<file path="src/rtl/gpio_in_filter_if.sv">
// Register-side bundle for gpio_in_filter: pad input, per-pin config strobes and conditioned outputs.
// The slave modport is the filter itself; the master modport is the register block / pad ring side.
interface gpio_in_filter_if #(
  parameter int unsigned GPIO_WIDTH = 16,
  parameter int unsigned FILT_W     = 8
);
  logic [GPIO_WIDTH-1:0]   pad_in;
  logic [GPIO_WIDTH-1:0]   r_filt_en;
  logic [FILT_W-1:0]       r_filt_len;
  logic [GPIO_WIDTH-1:0]   r_int_en;
  logic [2*GPIO_WIDTH-1:0] r_int_mode;
  logic [GPIO_WIDTH-1:0]   r_int_clr;
  logic [GPIO_WIDTH-1:0]   gpio_in;
  logic [GPIO_WIDTH-1:0]   int_status;
  logic                    gpio_irq;

  modport master (
    output pad_in, r_filt_en, r_filt_len, r_int_en, r_int_mode, r_int_clr,
    input  gpio_in, int_status, gpio_irq
  );

  modport slave (
    input  pad_in, r_filt_en, r_filt_len, r_int_en, r_int_mode, r_int_clr,
    output gpio_in, int_status, gpio_irq
  );
endinterface

</file>
<file path="src/rtl/gpio_in_filter.sv">
// Per-pin GPIO input conditioning: synchroniser, optional debounce filter, edge/level event
// detection into sticky status, and a single registered IRQ line.
module gpio_in_filter #(
  parameter int unsigned GPIO_WIDTH  = 16,
  parameter int unsigned SYNC_STAGES = 2,
  parameter int unsigned FILT_W      = 8
) (
  input logic             clk,
  input logic             rst_n,
  gpio_in_filter_if.slave bus
);

  typedef enum logic [1:0] {
    MODE_RISE  = 2'b00,
    MODE_FALL  = 2'b01,
    MODE_BOTH  = 2'b10,
    MODE_LEVEL = 2'b11
  } int_mode_e;

  logic [GPIO_WIDTH-1:0] w_filt;
  logic [GPIO_WIDTH-1:0] w_status;
  logic                  r_irq;

  genvar g;
  generate
    for (g = 0; g < GPIO_WIDTH; g++) begin : g_pin
      logic [SYNC_STAGES-1:0] r_sync;
      logic [FILT_W-1:0]      r_cnt;
      logic [FILT_W:0]        w_cnt_inc;
      logic                   w_sync;
      logic                   w_bypass;
      logic                   r_filt;
      logic                   r_prev;
      logic                   r_status;
      logic                   w_evt;
      int_mode_e              w_mode;

      always_ff @(posedge clk or negedge rst_n) begin
        if (!rst_n) r_sync <= '0;
        else        r_sync <= {r_sync[SYNC_STAGES-2:0], bus.pad_in[g]};
      end

      assign w_sync    = r_sync[SYNC_STAGES-1];
      assign w_bypass  = !bus.r_filt_en[g] || (bus.r_filt_len == '0);
      assign w_cnt_inc = {1'b0, r_cnt} + (FILT_W+1)'(1);

      // Compare against the live length so a shrunk r_filt_len releases a pending edge at once.
      always_ff @(posedge clk or negedge rst_n) begin
        if (!rst_n) begin
          r_filt <= 1'b0;
          r_cnt  <= '0;
        end else if (w_bypass) begin
          r_filt <= w_sync;
          r_cnt  <= '0;
        end else if (w_sync == r_filt) begin
          r_cnt  <= '0;
        end else if (w_cnt_inc >= {1'b0, bus.r_filt_len}) begin
          r_filt <= w_sync;
          r_cnt  <= '0;
        end else if (r_cnt != '1) begin
          r_cnt  <= w_cnt_inc[FILT_W-1:0];
        end
      end

      always_ff @(posedge clk or negedge rst_n) begin
        if (!rst_n) r_prev <= 1'b0;
        else        r_prev <= r_filt;
      end

      assign w_mode = int_mode_e'(bus.r_int_mode[2*g +: 2]);

      always_comb begin
        w_evt = 1'b0;
        case (w_mode)
          MODE_RISE:  w_evt = r_filt & ~r_prev;
          MODE_FALL:  w_evt = ~r_filt & r_prev;
          MODE_BOTH:  w_evt = r_filt ^ r_prev;
          MODE_LEVEL: w_evt = r_filt;
          default:    w_evt = 1'b0;
        endcase
      end

      // Set has priority over the W1C strobe so an event coinciding with a clear is kept.
      always_ff @(posedge clk or negedge rst_n) begin
        if (!rst_n)     r_status <= 1'b0;
        else if (w_evt) r_status <= 1'b1;
        else if (bus.r_int_clr[g]) r_status <= 1'b0;
      end

      assign w_filt[g]   = r_filt;
      assign w_status[g] = r_status;
    end
  endgenerate

  always_ff @(posedge clk or negedge rst_n) begin
    if (!rst_n) r_irq <= 1'b0;
    else        r_irq <= |(w_status & bus.r_int_en);
  end

  assign bus.gpio_in    = w_filt;
  assign bus.int_status = w_status;
  assign bus.gpio_irq   = r_irq;

endmodule
</file>
<file path="src/flat_wrapper.sv">
// flat-port wrapper written by rule: the top's interface ports become plain ports
module gpio_in_filter_flat 
#(
  parameter int unsigned GPIO_WIDTH  = 16,
  parameter int unsigned SYNC_STAGES = 2,
  parameter int unsigned FILT_W      = 8
)
  (clk, rst_n, bus_pad_in, bus_r_filt_en, bus_r_filt_len, bus_r_int_en, bus_r_int_mode, bus_r_int_clr, bus_gpio_in, bus_int_status, bus_gpio_irq);
  gpio_in_filter_if #(.GPIO_WIDTH(GPIO_WIDTH), .FILT_W(FILT_W)) bus_i ();
  input logic clk;
  input logic rst_n;
  input wire logic [$bits(bus_i.pad_in)-1:0] bus_pad_in;
  input wire logic [$bits(bus_i.r_filt_en)-1:0] bus_r_filt_en;
  input wire logic [$bits(bus_i.r_filt_len)-1:0] bus_r_filt_len;
  input wire logic [$bits(bus_i.r_int_en)-1:0] bus_r_int_en;
  input wire logic [$bits(bus_i.r_int_mode)-1:0] bus_r_int_mode;
  input wire logic [$bits(bus_i.r_int_clr)-1:0] bus_r_int_clr;
  output wire logic [$bits(bus_i.gpio_in)-1:0] bus_gpio_in;
  output wire logic [$bits(bus_i.int_status)-1:0] bus_int_status;
  output wire logic [$bits(bus_i.gpio_irq)-1:0] bus_gpio_irq;
  assign bus_i.pad_in = bus_pad_in;
  assign bus_i.r_filt_en = bus_r_filt_en;
  assign bus_i.r_filt_len = bus_r_filt_len;
  assign bus_i.r_int_en = bus_r_int_en;
  assign bus_i.r_int_mode = bus_r_int_mode;
  assign bus_i.r_int_clr = bus_r_int_clr;
  assign bus_gpio_in = bus_i.gpio_in;
  assign bus_int_status = bus_i.int_status;
  assign bus_gpio_irq = bus_i.gpio_irq;
  gpio_in_filter #(.GPIO_WIDTH(GPIO_WIDTH), .SYNC_STAGES(SYNC_STAGES), .FILT_W(FILT_W)) u_core (.clk(clk), .rst_n(rst_n), .bus(bus_i));
endmodule
</file>
<file path="config.mk">
export PLATFORM = asap7
export DESIGN_NAME = gpio_in_filter_flat
export DESIGN_NICKNAME = d
export VERILOG_FILES = /design/src/rtl/gpio_in_filter_if.sv /design/src/rtl/gpio_in_filter.sv /design/src/flat_wrapper.sv
export SDC_FILE = /design/constraint.sdc
export NUM_CORES = 1
export LEC_CHECK = 0
export BUFFER_PORTS_ARGS = -buffer_cell BUFx2_ASAP7_75t_R
export CORE_MARGIN = 2.5
export CORE_UTILIZATION = 55
export CORNER = TC
export DETAILED_ROUTE_END_ITERATION = 16
export PLACE_DENSITY = 0.8
export SLEW_MARGIN = 10
export SYNTH_ARGS = -nofsm -noshare
export SYNTH_HDL_FRONTEND = slang
export SYNTH_SLANG_ARGS = --single-unit
export TNS_END_PERCENT = 5
</file>
<file path="constraint.sdc">
# times in ps, capacitances in fF
create_clock -name clk -period 470 [get_ports clk]
set_clock_uncertainty 20 [all_clocks]
set_input_delay 94 -clock clk [delete_from_list [all_inputs] [get_ports clk]]
set_output_delay 94 -clock clk [all_outputs]
set_load 5 [all_outputs]
</file>
==> metrics.txt, run 1 <==
share of layout cells above drive strength 1=37.7%; initial core utilization=55.8%; PwrDens=5210 mW/mm2; Post-synth top cells=DFFASRHQNx1, INVx1, BUFx2; flop-to-flop setup slack=between 40 and 50 ps; root buf cell=BUFx4; die footprint=568 um2; area of the core=350 um2; Rows=69; CTS Buffer Depth=3; status=complete, no violations; Vias/cell=7.44; reg-to-reg endpoint=u_core.g_pin[10].r_cnt[1]; Hold WC Path Type=in -> async; max-slew violations=0; Hold Worst Slack=7.54 ps; minimum clock period=429 ps; Skew-Pair Late Insertion Delay=99 ps; M2 WL=1380 um; ranking of synthesized cells by area=DFFASRHQNx1, XNOR2x2, XOR2x2; Critical Path RT=539 ps; slowest CP cell=DFFASRHQNx1; Mapped Area=195 um2; Max-cap violations=0; CP peak stage delay=69 ps; Die W=23.8 um; Die Y=23.8 um; largest net degree at the start of global routing=76; Compound-Gate Fraction of Synth Area=19.8%; top_reg_cell synth=DFFASRHQNx1; First-pass DRT Iterations=4; clk sink count=209; Reg clk slew, reported paths=16 ps; Fin Setup TNS=0 ps; Ys Warns=1; biggest area consumer among synthesized cells=DFFASRHQNx1; CP max FO=8; depth of the worst register-to-register path=9; CP Launch Type=register; worst slew pin tran=244 ps; vias in the first global route=12,658; TritonCTS Buffers=26; Synth async-reset ratio=100%; Synth Register Bits=209; Adder-Cell Fraction of Synth Area=1.27%; Syn Inst Count=between 1,000 and 1,500; distinct cell type count after synthesis=55; xor/xnor share of the synthesized area=roughly a tenth; Critical Path AT=498 ps; diode count=0; pre-CTS setup slack=42.0 ps; drt wl/cell=between 2 and 2.5 um; Filler cells=~1,800; RD Place Congestion=0.556; worst rel slew slack=23.7%; Worst Setup End Kind=register; total setup buffers inserted after CTS=0; htree depth=1; global-route wire length before repair=6420 um; M4 wire length=455 um; Setup WS post-layout=40.7 ps; crit-path cells=OR5x1, OR3x1, INVx2, FAx1, AO221x1, OR4x1, AO21x2, AND3x1, AND2x2; RSZ-0062 raised after global routing=no; GR Overflow Total=0; endpoints failing setup=0; Leak=0.161 uW; Final Cycle Share=91.3%; Area growth, synth to finish=16.1%; simple-gate portion of the synthesized area=20.4%; Seq/Total Area, Yosys=40.6%; Yosys top cell area share=40.6%; Final Hold Vio Count=0; DP Wirelength=between 3000 and 4000 um; CP Buf/Inv Count=1; Setup crit end=u_core.g_pin[10].r_cnt[1]; syn_area_per_cell=around 0.15 um2; CP Depth=9; IO buf count=138; CP top delay family=simple AND/OR/NAND/NOR gates; Routed WL=4100 um; main combinational cell family by area after synthesis=simple AND/OR/NAND/NOR gates; CTS tree=built; M3 Wirelength=2050 um; Max Fclk=between 2000 and 2500 MHz; worst-case vdd ir drop=2.34 mV; DRT antenna net count=0; Setup crit start=u_core.g_pin[10].r_cnt[3]; # DRC=0; beginning of the worst register-to-register path=u_core.g_pin[10].r_cnt[3]; top-count cell post-synth=DFFASRHQNx1; routed vias=between 10,000 and 15,000; All-Layer GR Usage=8.49%; # IOs=around 140; CP Class=reg -> reg; Net count, final=1,822; First DRT Iteration DRCs=310
-- state kept, by name, indices dropped and copies added (netlist names) --
name                   flops
u_core.g_pin.r_cnt       128
u_core.bus.gpio_irq        1
u_core.g_pin.r_sync       32
u_core.g_pin.r_prev       16
u_core.g_pin.r_status     16
u_core.g_pin.r_filt       16
-- logic make-up after synthesis --
family	Yosys count
compound gates	309
xor+xnor	122
other cells	1
fa+ha+maj	16
simple gates	412
buf+inv	260
flops	209
-- metrics by stage --
stage	utilization [%]	total power [uW]	instance area [um2]	cells
3_5_place_dp	61.3	700	215	1757
2_1_floorplan	-	643	204	1537
4_1_cts	64.7	1190	227	1866
6_report	64.8	1180	227	1867
3_3_place_gp	61.3	696	215	1757
5_1_grt	64.8	1220	227	1867
-- worst min-delay path, stage by stage --
cell and delay [ps]:
BUFx2 13, BUFx2 17, BUFx6f 29
-- report_power, final --
group	switching [uW]	internal (uW)
Sequential	24.2	388
Combinational	160	128
Clock	191	289
Total	376	805
-- worst min path at each step --
stage | from | endpoint | slack [ps] | cells after the start
2_1_floorplan | u_core.g_pin[0].r_sync[0] | u_core.g_pin[0].r_sync[1] | 27 | 1
3_3_place_gp | u_core.g_pin[1].r_sync[0] | u_core.g_pin[1].r_sync[1] | 27 | 1
3_5_place_dp | u_core.g_pin[13].r_sync[0] | u_core.g_pin[13].r_sync[1] | 27 | 1
4_1_cts | bus_r_int_clr[1] | u_core.g_pin[1].r_status | 0.3 | 3
5_1_grt | bus_pad_in[3] | u_core.g_pin[3].r_sync[0] | 1 | 3
6_report | rst_n | u_core.g_pin[13].r_sync[1] | 8 | 3
-- placed cells by master, fill, tap and decap left out, drive strengths merged, types with 15 or more instances in the layout --
cell / netlist / layout
NOR2: 37 / 37
TIEHI: 1 / 209
OR3: 57 / 57
OR4: 25 / 25
INV: 150 / 153
AOI21: 24 / 24
OAI21: 53 / 53
AND4: 49 / 49
OA211: 45 / 45
AO21: 49 / 49
BUF: 110 / 299
AND2: 47 / 47
OR2: 29 / 29
XOR2: 52 / 52
OR5: 20 / 20
OA21: 34 / 34
XNOR2: 70 / 70
OA22: 15 / 15
NAND2: 63 / 63
DFFASRHQN: 209 / 209
AND3: 59 / 59
-- metal layers --
| layer | up-vias | global-route usage (%) | part of all wire (%) |
|---|---|---|---|
| M7 | - | 0 | 0 |
| M6 | 0 | 0 | 0 |
| M5 | 0 | 2.46 | 5.1 |
| M4 | 129 | 2.05 | 11 |
| M3 | 865 | 17.6 | 50 |
| M2 | 7732 | 19.2 | 34 |
| M1 | 5169 | - | - |
-- cell type report --
| cell class | count | area (um2) | area share [%] |
|---|---|---|---|
| sequential | 209 | 79.2 | 34.9 |
| clock inverter | 3 | 0.219 | 0.0965 |
| tie | 209 | 9.14 | 4.03 |
| tap | 138 | 4.02 | 1.77 |
| inverter | 150 | 6.62 | 2.92 |
| timing repair buffer | 256 | 19.9 | 8.79 |
| multi-input combinational | 859 | 101 | 44.3 |
| clock buffer | 43 | 7.09 | 3.13 |
-- what timing repair did --
item / CTS / global route
gates resized for setup: 0 / 0
hold endpoints to repair: 104 / 1
setup endpoints to repair: 0 / 0
hold buffers: 63 / 1
(Power assumes the default switching activity.)
==> run 2, diff against run 1 <==
- ABC_AREA: not set -> 1
==> metrics.txt, run 2 <==
Yosys top cell area share=35.3% (-5.3 points); Leak=0.172 uW (+6.9%); routed vias=14,914 (+7.3%); Critical Path RT=541 ps (+2 ps); worst slew pin tran=177 ps (-66.9 ps); Setup WS post-layout=38.9 ps (-1.80 ps); Max-cap violations=0 (unchanged); crit-path cells=NOR2x1, NAND2x1, OR3x1, NOR2x1, FAx1, AOI21x1, OAI21x1, AOI21x1, NOR2x1, NAND2x1, NOR2x1; Max Fclk=2320 MHz (-0.42%); # placed instances=2,122 (+21%); Ys Warns=1 (unchanged); RD Place Congestion=0.575 (+3.4%); Seq/Total Area, Yosys=35.3% (-5.3 points); Rows=74 (+7.2%); Reg clk slew, reported paths=16 ps (about the same); CP Launch Type=register; flop-to-flop setup slack=39 ps (-2 ps); PwrDens=4670 mW/mm2 (-10%); die footprint=635 um2 (+12%); minimum clock period=431 ps (+1.80 ps); top-count cell post-synth=INVx1; min-delay src=bus_pad_in[12]; Skew-Pair Late Insertion Delay=102 ps (+3 ps); clk sink count=209 (unchanged); CTS tree=built; Routed WL=4400 um (+7.5%); reg-to-reg endpoint=u_core.g_pin[2].r_cnt[2]; CP peak stage delay=74 ps (+5 ps); status=complete, no violations; Critical Path AT=502 ps (+4 ps); depth of the worst register-to-register path=11 (+2); top_reg_cell synth=DFFASRHQNx1; Worst Hold Depth=3; Worst Setup End Kind=register; largest net degree at the start of global routing=67 (-12%); vias in the first global route=14,176 (+12%); RSZ-0062 raised after global routing=no; # DRC=0 (unchanged); slowest CP cell=DFFASRHQNx1; total setup buffers inserted after CTS=0 (unchanged); total chip power=1200 uW (+1.8%); Die Y=25.2 um (+5.7%); pre-CTS setup slack=36.2 ps (-5.86 ps); crit-path most repeated cell=NOR2x1; PostCTS Resize Cnt=0 (unchanged); Largest register FFs=128 (unchanged); Hold Path End=u_core.g_pin[12].r_sync[0]; Synth async-reset ratio=100% (unchanged); htree depth=1 (unchanged); most frequent cells in the layout=INVx1, DFFASRHQNx1, TIEHIx1, BUFx2, NAND2x1; TritonCTS Buffers=27 (+3.8%); distinct cell type count after synthesis=39 (-29%); DP Wirelength=3420 um (+13%); max-slew violations=0 (unchanged); First DRT Iteration DRCs=308 (-0.65%); Largest regs=u_core.g_pin.r_cnt x128, u_core.g_pin.r_sync x32; Filler cells=2,065 (+18%); Final Hold Vio Count=0 (unchanged); Syn Inst Count=1,671 (+26%); CP max FO=5 (-3); worst rel slew slack=44.6% (+21 points); global-route wire length before repair=7020 um (+9.5%); Hold WC Path Type=in -> reg; All-Layer GR Usage=8.28% (-0.21 points); beginning of the worst register-to-register path=u_core.g_pin[2].r_cnt[0]; Area growth, synth to finish=14.5%; Synth Register Bits=209 (unchanged); Die W=25.2 um (+5.7%); endpoints failing setup=0 (unchanged); diode count=0 (unchanged); IO buf count=138 (unchanged); share of layout cells above drive strength 1=27.2% (-10 points); initial core utilization=55.8% (about the same); ranking of synthesized cells by area=DFFASRHQNx1, NAND2x1, NOR2x1; root buf cell=BUFx4; # IOs=139 (unchanged); syn_area_per_cell=0.134 um2 (-8.5%); Final Cycle Share=91.7% (+0.38 points); Vias/cell=6.70 (-10%); most common cell after layout, fill and taps aside=INVx1; Post-synth top cells=INVx1, DFFASRHQNx1, NAND2x1; GR Overflow Total=0 (unchanged); Top reg by flops=u_core.g_pin.r_cnt; final cell count without fillers=2,227 (+19%); drt wl/cell=1.98 um (-9.9%); First-pass DRT Iterations=4 (unchanged); DRT antenna net count=0 (unchanged); Mapped Area=225 um2 (+15%); Fin Setup TNS=0 ps (unchanged); Net count, final=2,173 (+19%); area of the core=402 um2 (+15%); biggest area consumer among synthesized cells=DFFASRHQNx1; CTS Buffer Depth=3 (unchanged); CP Class=reg -> reg; worst-case vdd ir drop=1.91 mV (-18%)
[run 2: cell count changes after synthesis, moves of 45 or more]
cell     before  now
INVx1       146  299
NOR2x2        1   46
NAND2x1      61  187
AOI21x1      24   87
NOR2x1       36  171
NOR3x1        8   87
[run 2: where the power goes]
part           internal [uW]  switching [uW]
combinational            113             190
clock                    305             195
sequential               379            20.6
[run 2: worst max-delay path, delay by kind of cell, from the launching register on]
kind / cells / cell delay [ps]
simple gates: 7 / 204
flops: 1 / 74
fa+ha+maj: 1 / 58
compound gates: 3 / 62
[run 2: what timing repair did]
action	CTS	global route
hold buffers	49	10
setup endpoints to repair	0	0
endpoints found under the hold margin	86	10
[run 2: routing by layer]
metal / GRT usage [%] / routed length, um / vias up
M1: - / - / 5776
M2: 17.7 / 1470 / 8270
M3: 17.8 / 2250 / 731
M4: 2.48 / 503 / 137
M5: 2.08 / 177 / 0
M6: 0 / 0 / 0
M7: 0 / 0 / -
[run 2: area by class of cell]
cell class                      count  area (um2)  share of cell area, %
Sequential cell                   209        79.2                   30.8
Tap cell                          148        4.32                   1.68
Inverter                          316        14.2                   5.52
Clock inverter                      1      0.0875                 0.0340
Clock buffer                       45        7.49                   2.91
Timing Repair Buffer              219        16.8                   6.52
Tie cell                          209        9.14                   3.55
Multi-Input combinational cell   1080         126                   49.0
[run 2: worst max-delay path by stage]
| stage | start | end | slack (ps) | cells after the start |
|---|---|---|---|---|
| global placement | bus_r_filt_len[4] | u_core.g_pin[14].r_filt | 41 | 10 |
| global route | u_core.g_pin[2].r_cnt[0] | u_core.g_pin[2].r_cnt[2] | 19 | 11 |
| detailed placement | bus_r_filt_len[4] | u_core.g_pin[14].r_filt | 36 | 9 |
| floorplan | bus_r_filt_len[7] | u_core.g_pin[1].r_cnt[0] | 51 | 10 |
| finish | u_core.g_pin[2].r_cnt[0] | u_core.g_pin[2].r_cnt[2] | 39 | 11 |
| CTS | u_core.g_pin[2].r_cnt[0] | u_core.g_pin[2].r_cnt[2] | 42 | 11 |
[run 2: through the flow]
stage | instance area [um2] | hold slack (ps) | utilization [%]
after global placement | 245 | 26.8 | 61.0
after floorplan | 234 | 26.6 | -
after CTS | 256 | 0.0559 | 63.7
after global routing | 257 | 0.0880 | 63.9
after detailed placement | 245 | 27.0 | 61.0
final | 257 | 6.90 | 63.9
[run 2: logic make-up (layout without fill, tap and decap cells)]
kind of cell	after synthesis	in the layout	synth area share (%)
buffers and inverters	381	581	8.63
AND/OR/NAND/NOR	658	658	31.6
adder cells (fa/ha/maj)	13	13	0.922
XOR/XNOR	118	118	8.42
other	1	209	0.0195
flip-flops	209	209	35.3
AO/OA/AOI/OAI	291	291	15.1
==> run 3, diff against run 2 <==
- clock period: 470 -> 525 ps (I/O delays scaled with it)
==> metrics.txt, run 3 (synthesis gave the netlist of run 2 again) <==
First-pass DRT Iterations=4 (unchanged); M2 WL=1420 um (-3.3%); Skew-Pair Late Insertion Delay=103 ps (about the same); # IOs=139 (unchanged); worst-case vdd ir drop=2.13 mV (+12%); PwrDens=4150 mW/mm2 (-11%); DRT antenna net count=0 (unchanged); diode count=0 (unchanged); TritonCTS Buffers=27 (unchanged); die footprint=635 um2 (unchanged); M4 wire length=471 um (-6.4%); max-slew violations=0 (unchanged); htree depth=1 (unchanged); First DRT Iteration DRCs=200 (-35%); slowest CP cell=DFFASRHQNx1; vias in the first global route=14,353 (+1.2%); depth of the worst register-to-register path=11 (unchanged); Net count, final=2,141 (-1.5%); largest net degree at the start of global routing=82 (+22%); Largest regs=u_core.g_pin.r_cnt x128, u_core.g_pin.r_sync x32; IO buf count=138 (unchanged); Max Fclk=2310 MHz (-0.60%); Setup WS post-layout=91.3 ps (+52.4 ps); flop-to-flop setup slack=91 ps (+52 ps); worst slew pin tran=159 ps (-17.7 ps); crit-path most repeated cell=NOR2x1; M3 Wirelength=2290 um (+1.7%); CP Buf/Inv Count=0 (unchanged); most common cell after layout, fill and taps aside=INVx1; Vias/cell=6.70 (about the same); Fin Setup TNS=0 ps (unchanged); Routed WL=4380 um (-0.57%); Comb power frac=25.2% (about the same); initial core utilization=55.8% (unchanged); drt wl/cell=1.99 um (+0.70%); share of power burned in registers=33.8% (+0.6 points); most frequent cells in the layout=INVx1, DFFASRHQNx1, TIEHIx1, NAND2x1, BUFx2; Max-cap violations=0 (unchanged); Rows=74 (unchanged); Critical Path RT=597 ps (+56 ps); Worst Setup End Kind=register; PostCTS Resize Cnt=0 (unchanged); Final Cycle Share=82.6% (-9.1 points); CP max FO=5 (unchanged); clk sink count=209 (unchanged); crit-path cells=NOR2x1, NAND2x1, OR3x1, NOR2x1, FAx1, AOI21x1, OAI21x1, AOI21x1, NOR2x1, NAND2x1, NOR2x1; CP peak stage delay=74 ps (about the same); reg-to-reg endpoint=u_core.g_pin[2].r_cnt[7]; Largest register FFs=128 (unchanged); minimum clock period=434 ps (+2.58 ps); max layer used=M5; pre-CTS setup slack=42.1 ps (+5.96 ps); CP top delay family=simple AND/OR/NAND/NOR gates; CP Class=reg -> reg; hold_buf cts=33 (-33%); share of layout cells above drive strength 1=26.2% (-0.99 points); Pint=697 uW (-13%); CTS Buffer Depth=3 (unchanged); DP Wirelength=3410 um (-0.20%); Clock Power Share=40.9% (-0.7 points); CP Launch Type=register; Psw=360 uW (-11%); # DRC=0 (unchanged); Hold WC Path Type=in -> async; root buf cell=BUFx4; Area growth, synth to finish=13.3%; beginning of the worst register-to-register path=u_core.g_pin[2].r_cnt[0]; Critical Path AT=506 ps (+4 ps); RSZ-0062 raised after global routing=no; area of the core=402 um2 (unchanged); worst rel slew slack=50.2% (+5.5 points); global-route wire length before repair=7010 um (-0.19%); All-Layer GR Usage=8.23% (-0.049 points); CTS tree=built; Final Hold Vio Count=0 (unchanged); Leak=0.169 uW (-1.8%); Die W=25.2 um (unchanged); endpoints failing setup=0 (unchanged); total setup buffers inserted after CTS=0 (unchanged); status=complete, no violations; GR Overflow Total=0 (unchanged); Reg clk slew, reported paths=15 ps (about the same); sw frac=34.1% (+0.37 points); routed vias=14,732 (-1.2%); Die Y=25.2 um (unchanged); final core occ=63.2% (-0.66 points); Top reg by flops=u_core.g_pin.r_cnt; RD Place Congestion=0.560 (-2.7%)
## run 3: changes by cell type in the layout (fill, tap and decap cells not counted)
cell,change
INVx4,-1
BUFx6f,-2
BUFx8,-4
BUFx2,-20
BUFx3,-4
INVx3,+3
## run 3: final cells by class
type	instances	area [um2]
inverters	316	14.2
fillers	2086	148
multi-input cells	1080	126
flip-flops and latches	209	79.2
clock buffers	47	7.23
well taps	148	4.32
repair buffers	187	14.2
tie cells	209	9.14
clock inverters	3	0.219
## run 3: how the worst max path moves through the flow
stage | from | endpoint | cells past startpoint
finish | u_core.g_pin[2].r_cnt[0] | u_core.g_pin[2].r_cnt[7] | 11
CTS | u_core.g_pin[2].r_cnt[0] | u_core.g_pin[2].r_cnt[7] | 11
global placement | bus_r_filt_len[4] | u_core.g_pin[14].r_filt | 9
floorplan | bus_r_filt_len[7] | u_core.g_pin[1].r_cnt[0] | 10
detailed placement | bus_r_filt_len[4] | u_core.g_pin[14].r_filt | 9
global route | u_core.g_pin[2].r_cnt[0] | u_core.g_pin[2].r_cnt[7] | 11
## run 3: per-stage QoR
step | std cells | area (um2) | power, uW | hold WS, ps
global placement | 2116 | 245 | 625 | 26.9
finish | 2199 | 255 | 1060 | 4.44
global route | 2199 | 255 | 1100 | 2.96
CTS | 2199 | 255 | 1060 | 5.04
detailed placement | 2116 | 245 | 629 | 26.9
floorplan | 1879 | 234 | 578 | 26.6
## run 3: per-layer routing
metal	global-route usage (%)	up-vias
M7	0	-
M6	0	0
M1	-	5716
M3	18.1	743
M5	2.44	0
M4	2.09	143
M2	17.2	8130
## run 3: power by group through the flow
stage / Combinational [uW] / Clock, uW / Sequential [uW]
6_report: 267 / 433 / 358
5_1_grt: 281 / 456 / 359
4_1_cts: 268 / 438 / 358
3_5_place_dp: 263 / 0 / 365
3_3_place_gp: 261 / 0 / 364
2_1_floorplan: 215 / 0 / 363
